--- src/rtl/breathe_pwm_pkg.sv ---
// Shared definitions for the 8-bit counter family and the breathing-LED
// sequencer built on top of it.
//   CNT_W   : width of the upstream free-running counter and of LEVEL/DUTY
//   EXT_W   : signed working width for saturating LEVEL arithmetic
//   phase_t : sequencer phase encodings driven out on PHASE
package breathe_pwm_pkg;

  localparam int CNT_W = 8;
  localparam int EXT_W = CNT_W + 2;

  typedef logic [CNT_W-1:0]        cnt_t;
  typedef logic signed [EXT_W-1:0] ext_t;

  typedef enum logic [1:0] {
    RAMP_UP   = 2'd0,
    HOLD_HI   = 2'd1,
    RAMP_DOWN = 2'd2,
    HOLD_LO   = 2'd3
  } phase_t;

endpackage

--- src/rtl/breathe_pwm_compare.sv ---
// DUTY shadow register and PWM comparator.
// DUTY is reloaded from LEVEL on every WRAP so the duty cycle only ever
// changes at a counter period boundary. PWM is registered: it reflects the
// CNT value sampled one edge earlier.
//   CLK   : clock, rising edge
//   RESET : synchronous active-high reset (clears DUTY and PWM)
//   CNT   : free-running 8-bit count
//   WRAP  : one-cycle pulse while CNT is at its terminal count
//   LEVEL : brightness to adopt as DUTY at the next WRAP
//   PWM   : registered (CNT < DUTY)
module pwm_compare
  import breathe_pwm_pkg::*;
(
  input  logic             CLK,
  input  logic             RESET,
  input  logic [CNT_W-1:0] CNT,
  input  logic             WRAP,
  input  logic [CNT_W-1:0] LEVEL,
  output logic             PWM
);

  cnt_t duty_p0;
  logic pwm_p1;

  // Stage 0 -> 1: shadow DUTY at the period boundary, then compare.
  // On the WRAP cycle CNT is at its terminal count, so the compare there
  // is always low and DUTY=255 yields 255 high counts out of 256.
  always_ff @(posedge CLK) begin
    if (RESET) begin
      duty_p0 <= '0;
      pwm_p1  <= 1'b0;
    end else begin
      if (WRAP) begin
        duty_p0 <= LEVEL;
      end
      pwm_p1 <= (CNT < duty_p0);
    end
  end

  assign PWM = pwm_p1;

endmodule

--- src/rtl/breathe_pwm.sv ---
// Breathing-LED brightness sequencer.
// Ramps LEVEL up by STEP per counter wrap to full scale, holds for
// HOLD_PERIODS wraps, ramps down to zero, holds again, and repeats.
// The sequencer only moves on step events (WRAP and EN both high).
//   CLK   : clock, rising edge
//   RESET : synchronous active-high reset, dominant over WRAP/EN
//   EN    : allows the sequencer to advance
//   CNT   : free-running count from the upstream counter
//   WRAP  : counter wrap pulse
//   PWM   : registered LED drive
//   LEVEL : current brightness
//   PHASE : 0 RAMP_UP, 1 HOLD_HI, 2 RAMP_DOWN, 3 HOLD_LO
module breathe_pwm
  import breathe_pwm_pkg::*;
#(
  parameter int STEP         = 1,
  parameter int HOLD_PERIODS = 16
) (
  input  logic             CLK,
  input  logic             RESET,
  input  logic             EN,
  input  logic [CNT_W-1:0] CNT,
  input  logic             WRAP,
  output logic             PWM,
  output logic [CNT_W-1:0] LEVEL,
  output logic [1:0]       PHASE
);

  localparam ext_t STEP_S    = ext_t'(STEP);
  localparam cnt_t HOLD_LAST = cnt_t'(HOLD_PERIODS);
  localparam cnt_t LEVEL_MAX = '1;

  phase_t phase, phase_nxt;
  cnt_t   level, level_nxt;
  cnt_t   hold,  hold_nxt;

  // Widened signed arithmetic so overflow/underflow are visible before
  // clamping to the LEVEL range.
  function automatic cnt_t sat_inc(input cnt_t a);
    ext_t s;
    s = ext_t'({2'b00, a}) + STEP_S;
    if (s > ext_t'(LEVEL_MAX)) begin
      return LEVEL_MAX;
    end
    return s[CNT_W-1:0];
  endfunction

  function automatic cnt_t sat_dec(input cnt_t a);
    ext_t s;
    s = ext_t'({2'b00, a}) - STEP_S;
    if (s < 0) begin
      return '0;
    end
    return s[CNT_W-1:0];
  endfunction

  always_comb begin
    phase_nxt = phase;
    level_nxt = level;
    hold_nxt  = hold;
    if (WRAP && EN) begin
      case (phase)
        RAMP_UP: begin
          level_nxt = sat_inc(level);
          if (level_nxt == LEVEL_MAX) begin
            phase_nxt = HOLD_HI;
            hold_nxt  = '0;
          end
        end
        HOLD_HI: begin
          hold_nxt = hold + 1'b1;
          if (hold_nxt == HOLD_LAST) begin
            phase_nxt = RAMP_DOWN;
            hold_nxt  = '0;
          end
        end
        RAMP_DOWN: begin
          level_nxt = sat_dec(level);
          if (level_nxt == '0) begin
            phase_nxt = HOLD_LO;
            hold_nxt  = '0;
          end
        end
        HOLD_LO: begin
          hold_nxt = hold + 1'b1;
          if (hold_nxt == HOLD_LAST) begin
            phase_nxt = RAMP_UP;
            hold_nxt  = '0;
          end
        end
        default: begin
          phase_nxt = RAMP_UP;
        end
      endcase
    end
  end

  // Sequencer state register.
  always_ff @(posedge CLK) begin
    if (RESET) begin
      phase <= RAMP_UP;
      level <= '0;
      hold  <= '0;
    end else begin
      phase <= phase_nxt;
      level <= level_nxt;
      hold  <= hold_nxt;
    end
  end

  // The comparator takes the registered (pre-update) level at WRAP.
  pwm_compare u_cmp (
    .CLK   (CLK),
    .RESET (RESET),
    .CNT   (CNT),
    .WRAP  (WRAP),
    .LEVEL (level),
    .PWM   (PWM)
  );

  assign LEVEL = level;
  assign PHASE = phase;

endmodule

--- config.mk ---
export PLATFORM = ihp-sg13g2
export DESIGN_NAME = breathe_pwm
export DESIGN_NICKNAME = d
export VERILOG_FILES = /design/src/rtl/breathe_pwm_pkg.sv /design/src/rtl/breathe_pwm_compare.sv /design/src/rtl/breathe_pwm.sv
export SDC_FILE = /design/constraint.sdc
export NUM_CORES = 1
export LEC_CHECK = 0
export BUFFER_PORTS_ARGS = -buffer_cell sg13g2_buf_2
export CAP_MARGIN = 20
export CORE_MARGIN = 35
export CORE_UTILIZATION = 25
export CTS_BUF_LIST = sg13g2_buf_4
export CTS_CLUSTER_SIZE = 8
export DETAILED_ROUTE_END_ITERATION = 12
export GPL_TIMING_DRIVEN = 0
export PLACE_DENSITY = 0.38
export SKIP_CTS_REPAIR_TIMING = 1
export SLEW_MARGIN = 20
export SYNTH_ARGS = -nofsm -noshare
export SYNTH_HDL_FRONTEND = slang
export SYNTH_SLANG_ARGS = --single-unit
--- constraint.sdc ---
create_clock -name CLK -period 2.17 [get_ports CLK]
set_input_delay 0.217 -clock CLK [delete_from_list [all_inputs] [get_ports CLK]]
set_output_delay 0.217 -clock CLK [all_outputs]
set_load 0.01 [all_outputs]
== After elaboration in Yosys (flattened, before gate mapping) ==
Cells that the tools add are included.
Storage, ports and cells
  bits in latches: 0
  memories kept: 0
  output and inout port bits: 11
  word-level logic and storage cells: 52
  register bits: 27
  ROM bits: 0
  memory bits (writable): 0
Operators by class
  muxes and demuxes: 24
  reductions and logical operators: 8
  equal/unequal tests: 9
  multipliers: 0
  shifts and indexed selects: 0
  order comparisons: 3
  div/mod/pow operators: 0
  $add $sub $neg: 3
  bitwise operators: 0
Operator list (number)
  $mux 8: 11
  $pmux 8 s3: 1
  $pmux 8 s2: 1
  $add 8x1->9 const B: 1
  $gt 9x8->1 const B: 1
  $lt 9x1->1 const B: 1
  $sub 8x1->9 const B: 1
  $add 8x1->8 const B: 1
  $eq 8x5->1 const B: 1
  $eq 8x8->1 const B: 1
  $logic_not 8->1: 1
  $lt 8x8->1: 1
  $mux 2: 4
  $ne 2x2->1 const B: 4
  $pmux 2 s4: 1
  $mux 1: 6
  $reduce_and 5->1: 1
  $eq 2x2->1 const B: 2
  $reduce_and 3->1: 1
  $eq 2x1->1 const B: 1
  $logic_not 2->1: 1
  $reduce_and 2->1: 1
  $reduce_bool 2->1: 1
  $reduce_or 2->1: 1
  $logic_and 1x1->1: 1

== Logic depth before layout (Yosys ltp) ==
Gate-level depths: netlist of the first run.
  word-level depth: 11
  mapped depth: 7

== Modules after synthesis ==
Synthesis of the first run repeated with hierarchy kept, for this count alone.
Second synthesis, totals
  cells, all modules: 227
  area total of the unflattened synthesis: 3185.7 um^2
By module, submodules not included
  breathe_pwm: cells each 164, times used 1, area each 2280.4 um^2
  pwm_compare: cells each 63, times used 1, area each 905.3 um^2

== Worst setup path after synthesis of the first run ==
Ideal clock, no wire load.
  path type: reg-to-reg
  start point: register level[6], in the netlist LEVEL[6]
  end point: register phase[0], in the netlist PHASE[0]
  slack: 1.108 ns
  clock period less this slack: 1.062 ns
  stages on the path, launching flop included: 6
  library setup time: 0.119 ns
  required time: 2.051 ns
  arrival time: 0.943 ns
  cells stage by stage: dfrbpq_1 and2_1 and4_1 a221oi_1 o21ai_1 and3_1
On the way
  word-level cells in the longest chain between the ends: 11
RTL lines
  from (decl): RTL line breathe_pwm.sv:34  | cnt_t level, level_nxt;
  from (signal assigned): RTL line breathe_pwm.sv:106  | level <= level_nxt;
  $add 8x1->9 or $sub 8x1->9 (tied branches): RTL line breathe_pwm.sv:41, breathe_pwm.sv:50
  $gt 9x8->1 or $lt 9x1->1 (tied branches): RTL line breathe_pwm.sv:42, breathe_pwm.sv:51
  $mux 1, on equally long branches: RTL line breathe_pwm.sv:42, breathe_pwm.sv:51
  $mux 1: RTL line breathe_pwm.sv:62  | case (phase)
  $mux 1: RTL line breathe_pwm.sv:61  | if (WRAP && EN) begin
  $mux 8, on equally long branches: RTL line breathe_pwm.sv:45, breathe_pwm.sv:54
  $mux 8: RTL line breathe_pwm.sv:62
  $mux 8: RTL line breathe_pwm.sv:61
  $eq 8x8->1 or $logic_not 8->1 (tied branches): RTL line breathe_pwm.sv:65, breathe_pwm.sv:79
  $ne 2x2->1 (no line)
  $reduce_and 5->1 (no line) (*)
  to (signal assigned): RTL line breathe_pwm.sv:105  | phase <= phase_nxt;
  to (decl): RTL line breathe_pwm.sv:33  | phase_t phase, phase_nxt;
Mark *: on every way between the ends. The rest lies on a longest branch, timed or not. The select of a mux whose other input is x is not followed.
A chain may end at the register's enable or synchronous reset.

== Worst setup path in the final report of the first run ==
  start point: register phase[1], in the netlist PHASE[1]
  end point: register hold[3]
On the way
  word-level cells in the longest chain between the ends: 3
RTL lines
  $eq 2x2->1 (tied with other cells): RTL line breathe_pwm.sv:62
  $reduce_or 2->1 (no line) or $ne 2x2->1 (tied branches)
  $pmux 8 s3 or $reduce_and 3->1 (tied branches)
  to (signal assigned): RTL line breathe_pwm.sv:107  | hold <= hold_nxt;
  to (decl): RTL line breathe_pwm.sv:35  | cnt_t hold, hold_nxt;
Several ways; a longest one is shown, not always the timed one.

==> qor.yml, run 1 <==
run_status:
  status: "finished clean"
sta:
  period_minus_slack_ns: 1.48
  max_freq_mhz: 674
  tightestPinTransition_ns: 0.438
  relSlewSlack_pct: 82.5
  timing.setup.tns_ns: 0
  setup_slack_ns: 0.687
  period_share_pct: 68.3
  setup_viol: 0
  finalHoldViolCount: 0
  fin_skew_ns: 0.00686
  slew_violations: 0
  rsz0062_at_grt: "false"
  drv_fanout: 0
drt:
  drc: 0
  wirelength_mm: 8.26
  wl_per_cell_um: 26.2
  viasPerCell: 5.96
  via_count: 1876
  dr.pass1.iters: 4
  drtIter0Drc: 99
  postRouteAntennaNets: 0
place:
  dp_hpwl_mm: 6.61
  portBuffers: 21
  dp_slack_ns: 0.690
  post_dp_cell_area_um2: 3870
  gp_congestion: 0.496
flow_run:
  maxCapViolCount: 0
pwr:
  internal_power_mw: 0.795
  pwr-share-seq_pct: 70.3
  design_power_total_mw: 0.968
  vdd_ir_drop_max_mv: 10.5
  swShare_pct: 17.8
  p_comb_share_pct: 8.8
  power.switching_mw: 0.172
  power.leakage_nw: 552
  p_clk_share_pct: 20.9
  p_per_area_nw_per_um2: 245
min_path:
  min_path_cells: 3
  hold_class: "input port to flip-flop"
  min-delay-start: "WRAP"
  hold_end: "u_cmp.duty_p0[7]"
grt:
  grt_pass1_vias: 2017
  grt_pass1_wl_mm: 13.1
  antenna_found_initial: 0
  grt_max_degree: 9
  overflow: 0
  grt_usage_pct: 3.34
synthesis:
  ys_ff_latch: 27
  yosys_warnings: 1
  synth_cell_types: 30
  avgSynthCellArea_um2: 13.7
  seq_area_frac_synth_pct: 39.2
  synth_area_um2: 3370
  synth_area_leaders: "dfrbpq_1, nand2_1, a21oi_1"
  synth_top_cell_by_area: "dfrbpq_1"
  synth_top_flop_cell: "dfrbpq_1"
  synth_top_area_share_pct: 39.2
  synthCells: 246
floorplan:
  die_h_um: 186
  core_um2: 12700
  ios: 23
  tap_cells: 0
  die_width_um: 186
  rows: 29
  start_util_pct: 26.6
  dieArea_um2: 34700
setup_path:
  cp-start-kind: "flip-flop"
  arrival_ns: 1.56
  worstSetupPathType: "flip-flop to flip-flop"
  path_max_fanout: 8
  required_ns: 2.24
  rr_startpoint: "PHASE[1]"
  timing.rr.end: "hold[3]"
  end_kind: "flip-flop"
  rrSetupSlack_ns: 0.69
  reg2regPathDepth: 7
clock_tree:
  insertion_delay_ns: 0.20
  cts_tree: "done"
  cts_root_buffer: "buf_4"
  clock_sinks: 27
  numCtsBuffers: 5
  clk_pin_slew_worst_paths_ns: 0.06
  ctsHtreeMaxLevel: 2
  cts_buffer_depth: 2
cells_and_area:
  area_delta_synth_final_pct: 17.0
  register_area_um2: 1320
  nNetsFinal: 328
  drive_above_1_share_pct: 12.4
  final_cell_area_um2: 3950
  fillCellCount: 898
  diodes: 0
  multi_input_area_um2: 1780
## worst max-delay path, stage by stage (launching register included)
cell and delay [ns]:
dfrbpq_1 0.20, buf_8 0.08, buf_1 0.16, inv_2 0.14
nor4_1 0.07, a221oi_1 0.40, nor2_2 0.18, o21ai_1 0.12
## synth_stat cells (7+ instances only)
| library cell | n |
|---|---|
| nor2b_1 | 12 |
| nor4_1 | 7 |
| a21oi_1 | 23 |
| o21ai_1 | 21 |
| nand3_1 | 11 |
| nand2b_1 | 16 |
| nor3_1 | 14 |
| nand2_1 | 29 |
| inv_1 | 16 |
| nor2_1 | 13 |
| buf_1 | 7 |
| dfrbpq_1 | 27 |
## sequential cells by signal, summed over array words and instances (netlist names)
name,flops
LEVEL,8
PHASE,2
hold,8
u_cmp.PWM,1
u_cmp.duty_p0,8
## layout by cell type (no fill, tap or decap), types with 2 or more instances in the layout
cell	instances
nor2b_1	12
inv_1	17
nand2_1	29
nor3_1	14
and2_1	6
a221oi_1	5
nor4_2	3
nand3_1	11
and4_1	4
nand3b_1	3
o21ai_1	21
nor2_1	13
and3_1	2
a21o_1	2
dfrbpq_1	27
buf_2	26
tiehi	27
a21oi_1	23
buf_4	5
buf_1	23
nand4_1	6
nand2b_1	16
nor4_1	7
a22oi_1	5
nor2_2	2
## metrics by stage
stage	utilization (%)	instances	hold WS (ns)
after floorplan	-	272	0.283
after global placement	29.6	293	0.302
after detailed placement	30.5	309	0.305
after CTS	31.1	315	0.223
after global routing	31.1	315	0.225
final	31.1	315	0.234
## area by class of cell
class / instances / area share [%]
multi-input combinational: 187 / 45.2
sequential: 27 / 33.5
timing repair buffer: 37 / 7.77
tie: 27 / 4.97
buffer: 14 / 4.18
inverter: 17 / 2.39
clock buffer: 5 / 1.84
clock inverter: 1 / 0.138
## worst max path at each step
stage,slack (ns),endpoint,depth (start not counted),startpoint
6_report,0.69,hold[3],7,PHASE[1]
5_1_grt,0.56,hold[3],7,PHASE[1]
4_1_cts,0.68,hold[3],7,PHASE[1]
3_5_place_dp,0.69,hold[0],6,LEVEL[4]
3_3_place_gp,0.79,hold[0],4,LEVEL[5]
2_1_floorplan,1.11,PHASE[0],5,LEVEL[6]
## layer usage
layer	wire, um	vias to the layer above	track usage (%)
Metal4	147	0	0.0128
Metal1	-	1002	-
Metal2	4090	844	7.58
Metal5	0	-	0
Metal3	4020	30	5.92
## power by group through the flow
stage | logic (mW) | clock network [mW] | registers [mW]
2_1_floorplan | 0.0520 | 0 | 0.690
3_3_place_gp | 0.0807 | 0 | 0.690
3_5_place_dp | 0.0845 | 0 | 0.690
4_1_cts | 0.0848 | 0.217 | 0.679
5_1_grt | 0.0956 | 0.234 | 0.679
6_report | 0.0850 | 0.203 | 0.680
## kinds of logic after synthesis
group | synth area share [%]
compound gates | 16.3
xor+xnor | 0.430
buf+inv | 7.69
flops | 39.2
other cells | 0.215
simple gates | 36.1
No activity file was read; power rests on OpenSTA's default activity.
==> run 2, diff against run 1 <==
==> constraint.sdc (replaced) <==
create_clock -name CLK -period 1.4 [get_ports CLK]
set_input_delay 0.14 -clock CLK [delete_from_list [all_inputs] [get_ports CLK]]
set_output_delay 0.14 -clock CLK [all_outputs]
set_load 0.01 [all_outputs]
==> run 2 against run 1 <==
Compared with the run above:
- clock skew grew 0.00057 ns
- first-iteration DRC count shrank 1.0%
- global-route usage is the same
- non-clock buffer count grew 6
- critical path depth is the same
- fmax grew 14%
- register-to-register slack lost 0.58 ns
- sequential cell count is the same
- wire length grew 0.47%
- critical endpoint is now LEVEL[1]
- highest routed layer unchanged
==> qor.yml, run 2 (synthesis results as in run 1) <==
drt:
  postRouteAntennaNets: 0
  via_count: 1884
  drtIter0Drc: 98
  wirelength_mm: 8.30
  drc: 0
  wl_per_cell_um: 25.9
  dr.pass1.iters: 4
  viasPerCell: 5.87
pwr:
  vdd_ir_drop_max_mv: 13.0
  power.leakage_nw: 548
  p_per_area_nw_per_um2: 375
place:
  dp.cells: 309
  gp_congestion: 0.496
  portBuffers: 21
  post_dp_cell_area_um2: 3870
  dp_hpwl_mm: 6.61
floorplan:
  die_width_um: 186
  start_util_pct: 26.6
  ios: 23
  core_um2: 12700
  die_h_um: 186
  rows: 29
  dieArea_um2: 34700
  tap_cells: 0
setup_path:
  reg2regPathDepth: 7
  required_ns: 1.48
  worstSetupPathType: "flip-flop to flip-flop"
  path_max_fanout: 8
  rrSetupSlack_ns: 0.10
  arrival_ns: 1.38
  timing.rr.end: "LEVEL[1]"
  rr_startpoint: "LEVEL[4]"
  cp-start-kind: "flip-flop"
  end_kind: "flip-flop"
sta:
  whs_ns: 0.157
  max_freq_mhz: 771
  period_share_pct: 92.7
  period_minus_slack_ns: 1.30
  slew_violations: 0
  fin_skew_ns: 0.00743
  rsz0062_at_grt: "false"
  drv_fanout: 0
  finalHoldViolCount: 0
  setup_viol: 0
  tightestPinTransition_ns: 0.242
  relSlewSlack_pct: 90.3
clock_tree:
  cts_buffer_depth: 2
  clk_pin_slew_worst_paths_ns: 0.06
  cts_root_buffer: "buf_4"
  numCtsBuffers: 5
  ctsHtreeMaxLevel: 2
  cts_tree: "done"
  insertion_delay_ns: 0.20
  clock_sinks: 27
grt:
  grt_pass1_wl_mm: 13.1
  grt_pass1_vias: 2017
  grt_usage_pct: 3.34
  overflow: 0
  antenna_found_initial: 0
  grt_max_degree: 9
cells_and_area:
  nNetsFinal: 334
  drive_above_1_share_pct: 13.1
  final_cell_count_no_fill: 321
  diodes: 0
  layout_common_cells: "buf_2, nand2_1, dfrbpq_1, tiehi, buf_1"
  area_delta_synth_final_pct: 18.5
  fillCellCount: 902
  final_cell_area_um2: 4000
min_path:
  hold_end: "u_cmp.duty_p0[7]"
  hold_class: "input port to flip-flop"
  min_path_cells: 3
  min-delay-start: "WRAP"
run_status:
  status: "finished clean"
flow_run:
  maxCapViolCount: 0
run 2: changes by cell type in the layout (fill, tap and decap cells not counted):
| cell | previous run | this run |
|---|---|---|
| buf_2 | 26 | 29 |
| buf_1 | 23 | 26 |
run 2: where the power goes:
group / internal, mW / switching (mW) / total (mW)
clock network: 0.135 / 0.177 / 0.312
registers: 1.05 / 0.00562 / 1.05
logic: 0.0496 / 0.0822 / 0.132
total: 1.23 / 0.264 / 1.50
run 2: final cells by class:
cell class / count / area, um^2 / share of cell area [%]
Tie cell: 27 / 196 / 4.90
Inverter: 17 / 94.3 / 2.36
Clock inverter: 1 / 5.44 / 0.136
Sequential cell: 27 / 1320 / 33.1
Multi-Input combinational cell: 187 / 1780 / 44.6
Clock buffer: 5 / 72.6 / 1.82
Buffer: 14 / 165 / 4.13
Timing Repair Buffer: 43 / 356 / 8.90
run 2: how the worst max path moves through the flow:
stage,from,to,slack [ns],cells past startpoint
finish,LEVEL[4],LEVEL[1],0.10,7
global route,LEVEL[4],LEVEL[1],0.007,7
CTS,PHASE[1],hold[3],-0.09,7
detailed placement,LEVEL[4],hold[0],-0.08,6
global placement,LEVEL[5],hold[0],0.02,4
floorplan,LEVEL[6],PHASE[0],0.34,5
run 2: per-stage QoR:
| step | power, mW | setup WS [ns] | setup TNS [ns] | util, % |
|---|---|---|---|---|
| 2_1_floorplan | 1.15 | 0.338 | 0 | - |
| 3_3_place_gp | 1.19 | 0.0237 | 0 | 29.6 |
| 3_5_place_dp | 1.20 | -0.0802 | -0.419 | 30.5 |
| 4_1_cts | 1.52 | -0.0890 | -0.502 | 31.1 |
| 5_1_grt | 1.56 | 0.00685 | 0 | 31.5 |
| 6_report | 1.50 | 0.103 | 0 | 31.5 |
run 2: per-layer routing:
metal / up-vias / share of wire (%) / wire (um) / global-route usage (%)
Metal3: 22 / 49 / 4040 / 5.92
Metal1: 1013 / - / - / -
Metal4: 0 / 1.3 / 105 / 0.0128
Metal2: 849 / 50 / 4150 / 7.58
Metal5: - / 0 / 0 / 0
run 2: worst max-delay path, stage by stage, from the launching register on:
cell	delay [ns]
dfrbpq_1	0.23
buf_16	0.10
buf_1	0.16
inv_1	0.10
nor4_2	0.24
a21o_1	0.20
a22oi_1	0.07
a21oi_1	0.08
==> run 3, diff against run 2 <==
--- a/config.mk
+++ b/config.mk
@@ -5,6 +5,7 @@
 export SDC_FILE = /design/constraint.sdc
 export NUM_CORES = 1
 export LEC_CHECK = 0
+export ABC_AREA = 1
 export BUFFER_PORTS_ARGS = -buffer_cell sg13g2_buf_2
 export CAP_MARGIN = 20
 export CORE_MARGIN = 35
@@ -13,8 +14,7 @@
 export CTS_CLUSTER_SIZE = 8
 export DETAILED_ROUTE_END_ITERATION = 12
 export GPL_TIMING_DRIVEN = 0
-export PLACE_DENSITY = 0.38
-export SKIP_CTS_REPAIR_TIMING = 1
+export PLACE_DENSITY = 0.39
 export SLEW_MARGIN = 20
 export SYNTH_ARGS = -nofsm -noshare
 export SYNTH_HDL_FRONTEND = slang
==> run 3 against run 2 <==
Compared with the run above:
- sequential power about the same
- fmax is 2.4% lower
- sequential share of layout area rose by 0.67 points
- highest routed layer unchanged
- largest power group unchanged
- final cell count up 2.8%
- via count shrank 3.8%
- total power increased by 4.3%
- global-route usage down 0.40 points
- design area is 1.0% lower
- sequential cell count stayed put
- wire length is 10% lower
==> qor.yml, run 3 <==
clock_tree:
  ctsHtreeMaxLevel: 2
  clock_sinks: 27
  numCtsBuffers: 5
  holdBufCountCts: 0
  cts_root_buffer: "buf_4"
  clk_pin_slew_worst_paths_ns: 0.06
  cts_buffer_depth: 2
  cts_tree: "done"
  insertion_delay_ns: 0.20
synthesis:
  synth_area_leaders: "dfrbpq_1, a21oi_1, nand2_1"
  synthCells: 238
  synth_area_um2: 3100
  synth_top_area_share_pct: 42.7
  synth_top_flop_cell: "dfrbpq_1"
  synthMuxAreaShare_pct: 0
  synth_compound_area_share_pct: 21.6
  seq_area_frac_synth_pct: 42.7
  synth_commonest_cells: "nand2_1, a21oi_1, inv_1, dfrbpq_1"
  ys_ff_latch: 27
  avgSynthCellArea_um2: 13.0
  synth.most_common_cell: "nand2_1"
  yosys.area_share.simple_pct: 26.6
  synth_comb_area_leader: "simple AND/OR/NAND/NOR gates"
  synth_top_cell_by_area: "dfrbpq_1"
  synth_cell_types: 24
  yosys.area_share.xor_xnor_pct: 0.937
  yosys_warnings: 1
floorplan:
  start_util_pct: 26.4
  die_width_um: 181
  tap_cells: 0
  core_um2: 11700
  rows: 28
  dieArea_um2: 32900
  die_h_um: 181
  ios: 23
grt:
  antenna_found_initial: 0
  grt_pass1_wl_mm: 11.2
  overflow: 0
  grt_pass1_vias: 1770
  grt_max_degree: 9
  grt_usage_pct: 2.94
sta:
  tightestPinTransition_ns: 0.284
  period_minus_slack_ns: 1.33
  whs_ns: 0.0909
  relSlewSlack_pct: 88.7
  rsz0062_at_grt: "true"
  finalHoldViolCount: 0
  setup_slack_ns: 0.0714
  drv_fanout: 0
  setup_viol: 0
  period_share_pct: 94.9
  slew_violations: 0
  max_freq_mhz: 753
  fin_skew_ns: 0.00736
cells_and_area:
  final_cell_area_um2: 3950
  nNetsFinal: 343
  layout_common_cells: "buf_1, nand2_1, a21oi_1"
  final_common_cell: "buf_1"
  utilization_pct: 33.7
  drive_above_1_share_pct: 19.4
  fillCellCount: 838
  area_delta_synth_final_pct: 27.6
  diodes: 0
drt:
  wirelength_mm: 7.44
  metal2_length_mm: 3.68
  wl_per_cell_um: 22.5
  dr.pass1.iters: 4
  wl_metal3_mm: 3.65
  viasPerCell: 5.49
  via_count: 1812
  postRouteAntennaNets: 0
  wl_metal4_um: 109
  drc: 0
  drtIter0Drc: 42
min_path:
  hold_class: "input port to flip-flop"
pwr:
  design_power_total_mw: 1.56
  vdd_ir_drop_max_mv: 4.37
  power.leakage_nw: 491
  p_per_area_nw_per_um2: 395
place:
  portBuffers: 20
  dp_slack_ns: -0.211
  dp_hpwl_mm: 5.54
  gp_congestion: 0.482
  post_dp_cell_area_um2: 3510
setup_path:
  required_ns: 1.48
  arrival_ns: 1.41
  rrSetupSlack_ns: 0.07
  end_kind: "flip-flop"
  worstSetupPathType: "flip-flop to flip-flop"
  cp-start-kind: "flip-flop"
  path_max_fanout: 8
flow_run:
  maxCapViolCount: 0
run_status:
  status: "finished clean"
-- run 3: cell count changes after synthesis, moves of 5 or more --
cell,before,now
nand3_1,11,20
nand2_1,29,41
inv_1,16,28
nor4_1,7,1
buf_2,5,0
a21oi_1,23,38
nand2b_1,16,4
nor3_1,14,5
nor2b_1,12,2
-- run 3: kinds of logic after synthesis --
kind of cell | after synthesis
simple gates | 99
compound gates | 70
buf+inv | 39
flops | 27
xor+xnor | 2
other cells | 1
-- run 3: path summary, 6_finish.rpt --
kind	startpoint	end	cells past startpoint
min	RESET	hold[7]	2
max reg2reg	LEVEL[2]	PHASE[0]	13
max	LEVEL[2]	PHASE[0]	13
min reg2reg	hold[7]	hold[7]	2
-- run 3: layout make-up --
cell class | instances | area, um^2 | share of cell area (%)
Sequential cell | 27 | 1340 | 33.8
Tie cell | 27 | 196 | 4.96
Buffer | 6 | 58.1 | 1.47
Multi-Input combinational cell | 171 | 1570 | 39.7
Clock inverter | 1 | 5.44 | 0.138
Inverter | 33 | 200 | 5.05
Clock buffer | 5 | 72.6 | 1.84
Timing Repair Buffer | 60 | 515 | 13.0
-- run 3: critical path, cell delays in order (launching register included) --
cell      delay [ns]
dfrbpq_2        0.23
nand2_2         0.08
nor2b_2         0.10
nand2_1         0.09
nand2_1         0.06
nand3_1         0.09
nand2_1         0.05
nand2_1         0.06
nand3_1         0.05
buf_4           0.11
nand2_2         0.06
buf_8           0.10
buf_2           0.08
a21oi_2         0.05
-- run 3: through the flow --
stage,TNS (ns),std cells
after global placement,-2.35,284
final,0,330
after detailed placement,-1.87,289
after CTS,0,306
after global routing,-0.101,330
after floorplan,0,264
-- run 3: routing by layer --
layer	vias to the layer above	GRT usage [%]	part of all wire (%)
Metal5	-	0	0
Metal4	0	0	1.5
Metal3	24	5.42	49
Metal2	806	6.42	49
Metal1	982	-	-
-- run 3: timing repair --
item | 4_1_cts | 5_1_grt
cloned | 0 | 0
pin swaps | 4 | 10
gates resized for setup | 8 | 18
setup buffers | 11 | 24
endpoints found under the setup margin | 10 | 11
-- run 3: power by group --
part | switching, mW | internal [mW] | total, mW
Combinational | 0.0939 | 0.0660 | 0.160
Sequential | 0.0143 | 1.07 | 1.08
Clock | 0.186 | 0.135 | 0.322
Total | 0.294 | 1.27 | 1.56
